$ cat config.mk
export PLATFORM = asap7
export DESIGN_NAME = wb_addr_decode_flat
export DESIGN_NICKNAME = d
export VERILOG_FILES = /design/src/rtl/wb_addr_decode_if.sv /design/src/rtl/wb_addr_decode.sv /design/src/flat_wrapper.sv
export SDC_FILE = /design/constraint.sdc
export NUM_CORES = 1
export LEC_CHECK = 0
export ABC_AREA = 1
export BUFFER_PORTS_ARGS = -buffer_cell BUFx3_ASAP7_75t_R
export CORE_AREA = 0.8 0.8 4.9 5.1
export CORNER = TC
export DETAILED_ROUTE_END_ITERATION = 10
export DIE_AREA = 0 0 5.7 5.9
export HOLD_SLACK_MARGIN = 15.0
export PLACE_DENSITY = 0.69
export SLEW_MARGIN = 25
export SYNTH_ARGS = -nofsm -noshare
export SYNTH_HDL_FRONTEND = slang
export SYNTH_SLANG_ARGS = --single-unit
$ cat constraint.sdc
# times in ps, capacitances in fF
create_clock -name wb_ck -period 350 [get_ports wb_ck]
set_input_delay 70 -clock wb_ck [delete_from_list [all_inputs] [get_ports wb_ck]]
set_output_delay 70 -clock wb_ck [all_outputs]
set_load 0.5 [all_outputs]
$ cat src/rtl/wb_addr_decode_if.sv
// Bus bundle for wb_addr_decode: address/cycle request and slave acks in,
// per-channel selects, ack/err pulses and owning-channel index out.
interface wb_addr_decode_if #(
    parameter int CHANNELS = 4,
    parameter int WIDTH    = 8
);
    logic [WIDTH-1:0]    addr;
    logic                wb_cyc;
    logic [CHANNELS-1:0] slave_ack;
    logic [CHANNELS-1:0] cyc;
    logic                ack;
    logic                err;
    logic [2:0]          sel;

    modport master (
        output addr, wb_cyc, slave_ack,
        input  cyc, ack, err, sel
    );

    modport slave (
        input  addr, wb_cyc, slave_ack,
        output cyc, ack, err, sel
    );
endinterface

$ cat src/rtl/wb_addr_decode.sv
// Wishbone address decoder: lowest-index base/mask match selects a channel,
// then acks internally after LATENCY clocks or waits for the slave with a
// timeout. Ports: wb_ck, wb_rst (sync, active high), bus (slave modport).
module wb_addr_decode #(
    parameter int                        CHANNELS = 4,
    parameter int                        WIDTH    = 8,
    parameter logic [CHANNELS*WIDTH-1:0] BASE     = {8'h03, 8'h02, 8'h01, 8'h00},
    parameter logic [CHANNELS*WIDTH-1:0] MASK     = '1,
    parameter logic [CHANNELS-1:0]       EXT_ACK  = '0,
    parameter int                        LATENCY  = 1,
    parameter int                        TIMEOUT  = 16
) (
    input logic             wb_ck,
    input logic             wb_rst,
    wb_addr_decode_if.slave bus
);

    typedef enum logic [1:0] {IDLE, WAIT, HOLD} state_t;

    state_t              state;
    logic [7:0]          cnt;
    logic [2:0]          sel_q;
    logic                hit_q;
    logic                ack_q;
    logic                err_q;

    logic [CHANNELS-1:0] match;
    logic                hit;
    logic [2:0]          idx;
    logic                changed;
    logic [7:0]          ext8;
    logic [7:0]          sack8;
    logic [7:0]          cyc8;

    // Widen per-channel vectors to 8 bits so a 3-bit index is always legal.
    assign ext8  = 8'(EXT_ACK);
    assign sack8 = 8'(bus.slave_ack);

    always_comb begin
        for (int i = 0; i < CHANNELS; i++) begin
            match[i] = (bus.addr & MASK[i*WIDTH +: WIDTH])
                    == (BASE[i*WIDTH +: WIDTH] & MASK[i*WIDTH +: WIDTH]);
        end
    end

    // Scan downwards so the lowest matching index is the last one written.
    always_comb begin
        hit = 1'b0;
        idx = '0;
        for (int i = CHANNELS - 1; i >= 0; i--) begin
            if (match[i]) begin
                hit = 1'b1;
                idx = 3'(i);
            end
        end
    end

    always_comb begin
        cyc8 = '0;
        if (bus.wb_cyc && hit) begin
            cyc8 = 8'd1 << idx;
        end
    end

    assign bus.cyc = cyc8[CHANNELS-1:0];

    // An unmapped address owns the transfer as "no channel"; becoming
    // mapped, or moving to another channel, ends the transfer.
    assign changed = (hit != hit_q) || (hit && (idx != sel_q));

    always_ff @(posedge wb_ck) begin
        if (wb_rst) begin
            state <= IDLE;
            cnt   <= '0;
            sel_q <= '0;
            hit_q <= 1'b0;
            ack_q <= 1'b0;
            err_q <= 1'b0;
        end else begin
            ack_q <= 1'b0;
            err_q <= 1'b0;
            case (state)
                IDLE: begin
                    if (bus.wb_cyc) begin
                        hit_q <= hit;
                        if (!hit) begin
                            sel_q <= '0;
                            err_q <= 1'b1;
                            state <= HOLD;
                        end else begin
                            sel_q <= idx;
                            if (ext8[idx]) begin
                                cnt   <= 8'(TIMEOUT - 1);
                                state <= WAIT;
                            end else if (LATENCY == 1) begin
                                ack_q <= 1'b1;
                                state <= HOLD;
                            end else begin
                                cnt   <= 8'(LATENCY - 1);
                                state <= WAIT;
                            end
                        end
                    end
                end
                WAIT: begin
                    if (!bus.wb_cyc || changed) begin
                        state <= IDLE;
                        cnt   <= '0;
                        sel_q <= '0;
                        hit_q <= 1'b0;
                    end else if (ext8[sel_q] && sack8[sel_q]) begin
                        ack_q <= 1'b1;
                        cnt   <= '0;
                        state <= HOLD;
                    end else if (cnt == 8'd1) begin
                        // Counter expires on this edge.
                        ack_q <= !ext8[sel_q];
                        err_q <= ext8[sel_q];
                        cnt   <= '0;
                        state <= HOLD;
                    end else begin
                        cnt <= cnt - 8'd1;
                    end
                end
                HOLD: begin
                    if (!bus.wb_cyc || changed) begin
                        state <= IDLE;
                        sel_q <= '0;
                        hit_q <= 1'b0;
                    end
                end
                default: begin
                    state <= IDLE;
                end
            endcase
        end
    end

    assign bus.ack = ack_q;
    assign bus.err = err_q;
    assign bus.sel = sel_q;

endmodule
$ cat src/flat_wrapper.sv
// flat-port wrapper written by rule: the top's interface ports become plain ports
module wb_addr_decode_flat 
#(
    parameter int                        CHANNELS = 4,
    parameter int                        WIDTH    = 8,
    parameter logic [CHANNELS*WIDTH-1:0] BASE     = {8'h03, 8'h02, 8'h01, 8'h00},
    parameter logic [CHANNELS*WIDTH-1:0] MASK     = '1,
    parameter logic [CHANNELS-1:0]       EXT_ACK  = '0,
    parameter int                        LATENCY  = 1,
    parameter int                        TIMEOUT  = 16
)
  (wb_ck, wb_rst, bus_addr, bus_wb_cyc, bus_slave_ack, bus_cyc, bus_ack, bus_err, bus_sel);
  wb_addr_decode_if #(.CHANNELS(CHANNELS), .WIDTH(WIDTH)) bus_i ();
  input logic wb_ck;
  input logic wb_rst;
  input wire logic [$bits(bus_i.addr)-1:0] bus_addr;
  input wire logic [$bits(bus_i.wb_cyc)-1:0] bus_wb_cyc;
  input wire logic [$bits(bus_i.slave_ack)-1:0] bus_slave_ack;
  output wire logic [$bits(bus_i.cyc)-1:0] bus_cyc;
  output wire logic [$bits(bus_i.ack)-1:0] bus_ack;
  output wire logic [$bits(bus_i.err)-1:0] bus_err;
  output wire logic [$bits(bus_i.sel)-1:0] bus_sel;
  assign bus_i.addr = bus_addr;
  assign bus_i.wb_cyc = bus_wb_cyc;
  assign bus_i.slave_ack = bus_slave_ack;
  assign bus_cyc = bus_i.cyc;
  assign bus_ack = bus_i.ack;
  assign bus_err = bus_i.err;
  assign bus_sel = bus_i.sel;
  wb_addr_decode #(.CHANNELS(CHANNELS), .WIDTH(WIDTH), .BASE(BASE), .MASK(MASK), .EXT_ACK(EXT_ACK), .LATENCY(LATENCY), .TIMEOUT(TIMEOUT)) u_core (.wb_ck(wb_ck), .wb_rst(wb_rst), .bus(bus_i));
endmodule
==> results of run 1 <==
-- per-layer routing --
layer / GRT usage [%] / wire length, um
M7: 0 / 0
M6: 0 / 0
M5: 3.285 / 12
M4: 2.956 / 11
M3: 8.481 / 45
M2: 8.280 / 37
-- where the power goes --
group | total (uW) | leakage, uW | internal [uW] | switching, uW
sequential | 21.4 | 0.00133 | 21.1 | 0.321
combinational | 10.8 | 0.00704 | 5.08 | 5.73
clock | 15.9 | 0.000205 | 8.68 | 7.17
total | 48.1 | 0.00857 | 34.8 | 13.2
-- area by class of cell --
| class | instances | area [um2] | area share (%) |
|---|---|---|---|
| multi-input cells | 33 | 3.893 | 43.00 |
| flip-flops and latches | 6 | 1.750 | 19.32 |
| repair buffers | 18 | 1.575 | 17.39 |
| well taps | 30 | 0.8748 | 9.662 |
| inverters | 14 | 0.6998 | 7.729 |
| clock buffers | 3 | 0.2187 | 2.415 |
| tie cells | 1 | 0.04374 | 0.4831 |
-- state kept, by name, indices dropped and copies added, names as in the netlist --
| signal | flops |
|---|---|
| u_core.bus.ack | 1 |
| u_core.bus.err | 1 |
| u_core.bus.sel | 2 |
| u_core.hit_q | 1 |
| u_core.state | 1 |
-- cell families (layout without fill, tap and decap cells) --
logic type	Yosys count	count (layout)	share of synthesized area (%)
buffers and inverters	15	35	11.96
other	1	1	0.6772
DFF	6	6	27.09
AOI/OAI and AO/OA	8	8	14.00
and+or+nand+nor	24	24	43.79
xor gates and xnor gates	1	1	2.483
-- synth_stat cells, types with 2 or more instances --
library cell,instances
AND2x4,2
AND4x1,2
NOR2x2,4
AOI21x1,3
AND3x1,2
AO21x1,2
NAND2x2,4
NOR2x1,2
INVx1,12
DFFHQNx1,6
OAI21x1,2
AND2x2,3
-- metrics by stage --
stage | std cells | hold WS [ps]
after floorplan | 55 | 64.71
after global placement | 102 | 76.28
after detailed placement | 102 | 77.08
after CTS | 105 | 43.05
final | 105 | 43.18
after global routing | 105 | 41.61
-- final timing paths --
path	start	endpoint	slack (ps)	depth (start not counted)
hold reg to reg	u_core.hit_q$_SDFFE_PP0P_	u_core.hit_q$_SDFFE_PP0P_	77	2
hold / removal	wb_rst	u_core.bus.sel[1]$_SDFFE_PP0P_	43	2
setup / recovery	bus_addr[2]	bus_cyc[2]	92	6
setup reg to reg	u_core.bus.sel[1]$_SDFFE_PP0P_	u_core.bus.sel[0]$_SDFFE_PP0P_	153	7
==> run metrics, run 1 <==
postcts setup bufs=0; largest net degree at the start of global routing=8; Fin Setup TNS=0 ps; Final GP Congestion=approximately 0.47; Max-cap violations=0; Final ANT Viol Nets=0; Slew headroom=84.92%; final max-slew violation count=0; worst min path class=in -> reg; fin nets=just over 90; CP top delay family=simple AND/OR/NAND/NOR gates; worst setup margin=91.52 ps; # clock sinks=6; Skew-Pair Late Insertion Delay=around 36 ps; DR pass1 iterations=2; crit path kind=in -> out; WP buf/inv=3; Mapped Cells=55; Routed WL=105 um; Layout Skew=1.481 ps; Tcrit/Tclk final=approximately three quarters; Die Area=33.63 um2; DP Area=just under 9 um2; clk buf depth=2; Peak Freq=3869 MHz; post-synthesis cell type count=23; first-pass GRT wire length=just under 200 um; Yosys top cell by area=DFFHQNx1; final setup vio count=0; Req. time, crit path=280 ps; total track usage=4.634%; Initial Utilization=approximately two fifths; TritonCTS clock tree=built; syn nets=70; Primary FF master, synth=DFFHQNx1; Clock transition at path regs=roughly 13 ps; synth warn=1; slowest stage delay, CP=38 ps; CORE AREA=between 15 and 20 um2; vias in the first global route=542; Synth area leaders=DFFHQNx1, NAND2x2, NOR2x2; IO Count=24; Lkg Pwr=0.008573 uW; Worst Max-Slew Pin Slew=48.25 ps; endpoints failing hold=0; total power=48.07 uW; drt via density=around 4.6; Buffers on Ports=18; crit path cell chain=BUFx3, NOR2x2, INVx6, NOR2x2, AND4x2, BUFx3; sequential area share after synthesis=27.09%; syn_area_per_cell=0.1174 um2; WL/cell=1.000 um; fin util=55.20%; most frequent cells in the layout=BUFx3, INVx1, DFFHQNx1, NOR2x2, NAND2x2; cell area after layout=just over 9 um2; fillcell total=106; Post-synth ARST share=0%; grt ovf=0; H-tree lvl count=1; share of cells above drive strength 1=52.00%; ANT cells=0; drt first-iter violations=5; worst-path maximum fanout=7; area of the mapped netlist=6.459 um2; Area Growth Syn to Fin=40.18%; post-cts resize count=0; Die H=5.900 um; pwr dens=roughly 5300 mW/mm2; CTS Root Cell=BUFx2; dpl hpwl=97.10 um; post-route minimum period=258.5 ps; Setup crit start kind=input port; CP Capture Type=primary output; total CTS buffers=3; Chip Width=~5.7 um; VDD IR-drop max=1408 uV; RSZ-0062 raised after global routing=false; status=finished, final reports clean; commonest non-fill, non-tap cell in the layout=BUFx3; Yosys reg bits=6; Worst Path Arrival=about 190 ps; dpl ws=91.60 ps; drc violations=0; row cnt=15; via count=483; area share of the largest cell type after synthesis=27.09%; Crit-path slowest cell=AND4x2; cts hold-fix bufs=0
No activity file was read; power rests on OpenSTA's default activity.
==> run 2, diff against run 1 <==
ABC_AREA = 0   (was 1)
PLACE_DENSITY = not set   (was 0.69)
clock period = 230 ps   (was 350 ps; I/O delays follow)
==> run metrics, run 2 <==
DR pass1 iterations=2 (unchanged); ANT cells=0 (unchanged); total CTS buffers=3 (unchanged); clk buf depth=2 (unchanged); Area Growth Syn to Fin=54.64% (was 40.18%); Synth area leaders=DFFHQNx1, INVx1, OAI22x1 (was DFFHQNx1, NAND2x2, NOR2x2); drt first-iter violations=5 (unchanged); crit path kind=in -> out (unchanged); Req. time, crit path=184 ps (was 280 ps); pwr dens=8854 mW/mm2 (was 5309 mW/mm2); Primary FF master, synth=DFFHQNx1 (unchanged); Buffers on Ports=18 (unchanged); CTS Root Cell=BUFx2 (unchanged); dpl hpwl=76.90 um (was 97.10 um); post-route minimum period=between 200 and 250 ps; cell area after layout=7.757 um2 (was 9.054 um2); Max-cap violations=0 (unchanged); grt ovf=0 (unchanged); Final ANT Viol Nets=0 (unchanged); most frequent cells in the layout=BUFx3, INVx1, DFFHQNx1 (was BUFx3, INVx1, DFFHQNx1, NOR2x2, NAND2x2); Peak Freq=about 4500 MHz; Die H=5.900 um (unchanged); final setup vio count=0 (unchanged); Skew-Pair Late Insertion Delay=36 ps (about the same); Tcrit/Tclk final=97.59%; area of the mapped netlist=5.016 um2 (was 6.459 um2); drc violations=0 (unchanged); Largest register FFs=2 (unchanged); H-tree lvl count=1 (unchanged); RSZ-0062 raised after global routing=false (unchanged); first-pass GRT wire length=152 um (was 197 um); Yosys reg bits=6 (unchanged); commonest non-fill, non-tap cell in the layout=BUFx3 (unchanged); most frequent cell after synthesis=INVx1 (unchanged); Chip Width=5.700 um (unchanged); row cnt=15 (unchanged); CORE AREA=16.40 um2 (unchanged); WL/cell=0.9348 um (was 1.000 um); Die Area=33.63 um2 (unchanged); Worst Setup SP=bus_addr[3] (was bus_addr[2]); area share of the largest cell type after synthesis=34.88% (was 27.09%); worst hold start=wb_rst (unchanged); Post-synth ARST share=0% (unchanged); Lkg Pwr=0.006892 uW (was 0.008573 uW); worst-path maximum fanout=4 (was 7); status=finished, final reports clean (unchanged); Initial Utilization=30.58% (was 39.38%); final max-slew violation count=0 (unchanged); Clock transition at path regs=12 ps (was 13 ps); DP Area=7.480 um2 (was 8.835 um2); via count=390 (was 483); VDD IR-drop max=2668 uV (was 1408 uV); largest net degree at the start of global routing=5 (was 8); # clock sinks=6 (unchanged); syn_area_per_cell=0.1223 um2 (was 0.1174 um2); worst min path class=in -> reg (unchanged); synth warn=1 (unchanged); IO Count=24 (unchanged); Slew headroom=86.21% (was 84.92%); TritonCTS clock tree=built (unchanged); Fin Setup TNS=0 ps (unchanged); Yosys top cell by area=DFFHQNx1 (unchanged); fin nets=79 (was 92); Setup crit start kind=input port (unchanged); drt via density=4.239 (was 4.600); Post-synth top cells=INVx1, DFFHQNx1, AND3x1, OAI22x1, OR2x2 (was INVx1, DFFHQNx1, NAND2x2, NOR2x2); Worst Max-Slew Pin Slew=44.13 ps (was 48.25 ps); syn nets=56 (was 70); CP Capture Type=primary output (unchanged); endpoints failing hold=0 (unchanged); share of cells above drive strength 1=50.00% (was 52.00%); FF-to-FF Start=u_core.bus.sel[0]$_SDFFE_PP0P_ (was u_core.bus.sel[1]$_SDFFE_PP0P_); Mapped Cells=41 (was 55); Layout Skew=1.678 ps (was 1.481 ps); vias in the first global route=403 (was 542); Routed WL=86 um (was 105 um); sequential area share after synthesis=34.88% (was 27.09%); Final GP Congestion=0.4869 (was 0.4739); post-synthesis cell type count=18 (was 23); Worst Path Arrival=178 ps (was 188 ps); postcts setup bufs=0 (unchanged); total track usage=3.743% (was 4.634%)
[run 2: cell count changes in the layout (fill, tap and decap cells not counted), moves of 2 or more]
cell / previous run / this run
NOR2x2: 4 / 0
AOI21x1: 3 / 0
NAND2x2: 4 / 1
AND2x2: 3 / 1
AND2x4: 2 / 0
AO21x1: 2 / 0
INVx1: 12 / 10
OAI22x1: 1 / 3
OR2x2: 1 / 3
[run 2: kinds of logic (layout without fill, tap and decap cells)]
kind of cell,count (synthesis),after routing,synth area share (%)
other,1,1,0.8721
buffers and inverters,11,32,10.17
XOR/XNOR,2,2,6.395
flip-flops,6,6,34.88
AND/OR/NAND/NOR,15,15,30.81
AO/OA/AOI/OAI,6,6,16.86
[run 2: routing by layer]
| metal | vias to the layer above | GRT usage (%) | wire length [um] |
|---|---|---|---|
| M1 | 171 | - | - |
| M2 | 180 | 6.926 | 35 |
| M3 | 29 | 6.607 | 36 |
| M4 | 10 | 3.448 | 9 |
| M5 | 0 | 1.577 | 4 |
| M6 | 0 | 0 | 0 |
| M7 | - | 0 | 0 |
[run 2: worst paths after layout]
| check | endpoint | slack (ps) | cells past startpoint |
|---|---|---|---|
| setup / recovery | bus_cyc[2] | 6 | 6 |
| hold / removal | u_core.state[1]$_SDFFE_PP0P_ | 21 | 2 |
| setup reg to reg | u_core.bus.sel[0]$_SDFFE_PP0P_ | 24 | 5 |
| hold reg to reg | u_core.hit_q$_SDFFE_PP0P_ | 56 | 1 |
[run 2: where the power goes]
| group | internal [uW] | switching, uW | total (uW) |
|---|---|---|---|
| logic | 6.70 | 5.65 | 12.4 |
| clock network | 13.2 | 10.6 | 23.8 |
| registers | 32.0 | 0.523 | 32.5 |
[run 2: critical path, stage by stage]
cell,delay (ps)
BUFx3,14
OR4x1,49
NOR3x2,24
NAND2x2,15
NOR2x1,12
BUFx3,17
[run 2: per-stage QoR]
stage | worst slack (ps) | utilization (%) | hold WS, ps | total power, uW | std cells
floorplan | 27.33 | - | 41.92 | 40.10 | 41
global placement | 1.227 | 45.60 | 57.11 | 45.59 | 89
detailed placement | 0.2273 | 45.60 | 56.95 | 45.65 | 89
CTS | 0.3444 | 46.93 | 20.62 | 69.06 | 92
global route | 0.4540 | 47.29 | 20.38 | 71.28 | 92
finish | 5.536 | 47.29 | 20.74 | 68.68 | 92
[run 2: cell type report]
| type | count | area (um2) |
|---|---|---|
| fillers | 101 | 8.646 |
| multi-input cells | 23 | 2.770 |
| flip-flops and latches | 6 | 1.750 |
| repair buffers | 19 | 1.662 |
| well taps | 30 | 0.8748 |
| inverters | 10 | 0.4374 |
| clock buffers | 3 | 0.2187 |
| tie cells | 1 | 0.04374 |
[run 2: timing repair]
| action | in CTS | in global routing |
|---|---|---|
| resized for setup | 0 | 1 |
| hold buffers | 0 | 0 |
| endpoints found under the setup margin | 0 | 2 |
==> run 3, diff against run 2 <==
CELL_PAD_IN_SITES_DETAIL_PLACEMENT = 0   (was not set)
CELL_PAD_IN_SITES_GLOBAL_PLACEMENT = 1   (was not set)
CORE_AREA = not set   (was 0.8 0.8 4.9 5.1)
CORE_MARGIN = 0.75   (was not set)
CORE_UTILIZATION = 27   (was not set)
DIE_AREA = not set   (was 0 0 5.7 5.9)
PLACE_DENSITY_LB_ADDON = 0.1   (was not set)
==> run metrics, run 3 (synthesis results as in run 2) <==
status=finished, final reports clean (unchanged); share of cells above drive strength 1=50.00% (unchanged); DR pass1 iterations=1 (was 2); FF-to-FF Start=u_core.bus.sel[1]$_SDFFE_PP0P_ (was u_core.bus.sel[0]$_SDFFE_PP0P_); post-route minimum period=224.1 ps (was 224.5 ps); R2R cell count=5 (unchanged); first-pass GRT wire length=157 um (was 152 um); final max-slew violation count=0 (unchanged); Worst Hold Path EP=u_core.state[1]$_SDFFE_PP0P_ (unchanged); pwr dens=8865 mW/mm2 (was 8854 mW/mm2); Area Growth Syn to Fin=54.64% (unchanged); setup slack, reg-to-reg=24 ps (about the same); worst-path maximum fanout=4 (unchanged); CTS Root Cell=BUFx2 (unchanged); commonest non-fill, non-tap cell in the layout=BUFx3 (unchanged); total CTS buffers=3 (unchanged); Chip Width=5.809 um (was 5.700 um); CORE AREA=17.28 um2 (was 16.40 um2); Seq pwr share=47.3% (was 47.4%); Buffers on Ports=18 (unchanged); final setup vio count=0 (unchanged); Setup crit start kind=input port (unchanged); Fin Setup TNS=0 ps (unchanged); ANT cells=0 (unchanged); Clock power frac=34.7% (was 34.6%); Req. time, crit path=184 ps (about the same); VDD IR-drop max=3578 uV (was 2668 uV); dpl hpwl=76.10 um (was 76.90 um); grt ovf=0 (unchanged); cts hold-fix bufs=0 (unchanged); hold path depth=2 (unchanged); row cnt=15 (unchanged); worst min path class=in -> reg (unchanged); power share of the combinational group=18.0% (about the same); Slew headroom=86.02% (was 86.21%); FF-to-FF End=u_core.bus.sel[0]$_SDFFE_PP0P_ (unchanged); TritonCTS clock tree=built (unchanged); RSZ-0062 raised after global routing=false (unchanged); Skew-Pair Late Insertion Delay=35 ps (was 36 ps); H-tree lvl count=1 (unchanged); crit path kind=in -> out (unchanged); Internal=51.93 uW (was 51.92 uW); drc violations=0 (unchanged); worst hold start=wb_rst (unchanged); Die Area=33.74 um2 (was 33.63 um2); Max-cap violations=0 (unchanged); Routed WL=84 um (was 86 um); Worst Path Arrival=178 ps (about the same); P_sw=16.82 uW (was 16.75 uW); largest net degree at the start of global routing=5 (unchanged); most frequent cells in the layout=BUFx3, INVx1, DFFHQNx1 (unchanged); drt via density=4.359 (was 4.239); endpoints failing hold=0 (unchanged); clk buf depth=2 (unchanged); total power=68.76 uW (was 68.68 uW); Die H=5.809 um (was 5.900 um); via count=401 (was 390); Final GP Congestion=0.4826 (was 0.4869); fin nets=79 (unchanged); drt first-iter violations=0 (was 5); Sw Share=24.47% (was 24.39%); Tcrit/Tclk final=97.43% (was 97.59%); Clock transition at path regs=12 ps (about the same); Final ANT Viol Nets=0 (unchanged); Lkg Pwr=0.006891 uW (was 0.006892 uW); WL/cell=0.9130 um (was 0.9348 um); Layout Skew=1.320 ps (was 1.678 ps); CP Capture Type=primary output (unchanged); IO Count=24 (unchanged); Peak Freq=4462 MHz (was 4455 MHz); Initial Utilization=29.03% (was 30.58%); # clock sinks=6 (unchanged); Largest register FFs=2 (unchanged); total track usage=3.646% (was 3.743%); Worst Max-Slew Pin Slew=44.73 ps (was 44.13 ps); vias in the first global route=442 (was 403)
==> run 3: cell type report <==
| type | instances | area, um2 |
|---|---|---|
| tie | 1 | 0.04374 |
| tap | 30 | 0.8748 |
| clock buffer | 3 | 0.2187 |
| fill | 102 | 9.521 |
| timing repair buffer | 19 | 1.662 |
| multi-input combinational | 23 | 2.770 |
| inverter | 10 | 0.4374 |
| sequential | 6 | 1.750 |
==> run 3: per-stage QoR <==
stage               util, %  hold slack, ps  setup WS (ps)  area [um2]  instances
floorplan                 -           41.92          27.33       5.016         41
finish                44.89           21.06          5.908       7.757         92
global route          44.89           19.86         0.3804       7.757         92
CTS                   44.56           20.38         0.2226       7.698         92
detailed placement    43.29           57.97         0.3021       7.480         89
global placement      43.29           56.94         0.5684       7.480         89
==> run 3: critical path, stage by stage <==
cell,delay (ps)
BUFx3,14
OR4x1,48
NOR3x2,24
AND3x1,28
BUFx3,17
==> run 3: how the worst max path moves through the flow <==
stage	endpoint	start	depth (start not counted)	slack, ps
3_5_place_dp	bus_cyc[2]	bus_addr[3]	6	0.3
2_1_floorplan	u_core.bus.sel[0]$_SDFFE_PP0P_	u_core.bus.sel[1]$_SDFFE_PP0P_	5	27
6_report	bus_cyc[0]	bus_addr[3]	5	6
3_3_place_gp	bus_cyc[2]	bus_addr[3]	6	0.6
5_1_grt	bus_cyc[1]	bus_addr[3]	5	0.4
4_1_cts	bus_cyc[2]	bus_addr[3]	6	0.2
==> run 3: repair_timing <==
| action | 4_1_cts | 5_1_grt |
|---|---|---|
| endpoints found under the setup margin | 0 | 2 |
| gates resized for setup | 0 | 1 |
| setup buffers | 0 | 0 |
==> run 3: layer usage <==
layer | global-route usage, % | vias up | routed length (um)
M6 | 0 | 0 | 0
M3 | 6.298 | 25 | 36
M2 | 6.459 | 191 | 30
M1 | - | 171 | -
M7 | 0 | - | 0
M5 | 2.493 | 0 | 7
M4 | 3.023 | 14 | 10
==> run 3: power by group through the flow <==
| stage | clock network (uW) | registers, uW | logic, uW |
|---|---|---|---|
| floorplan | 0 | 33.3 | 6.82 |
| global placement | 0 | 33.3 | 12.4 |
| detailed placement | 0 | 33.3 | 12.3 |
| CTS | 24.2 | 32.5 | 12.4 |
| global route | 25.8 | 32.5 | 13.1 |
| finish | 23.8 | 32.5 | 12.4 |
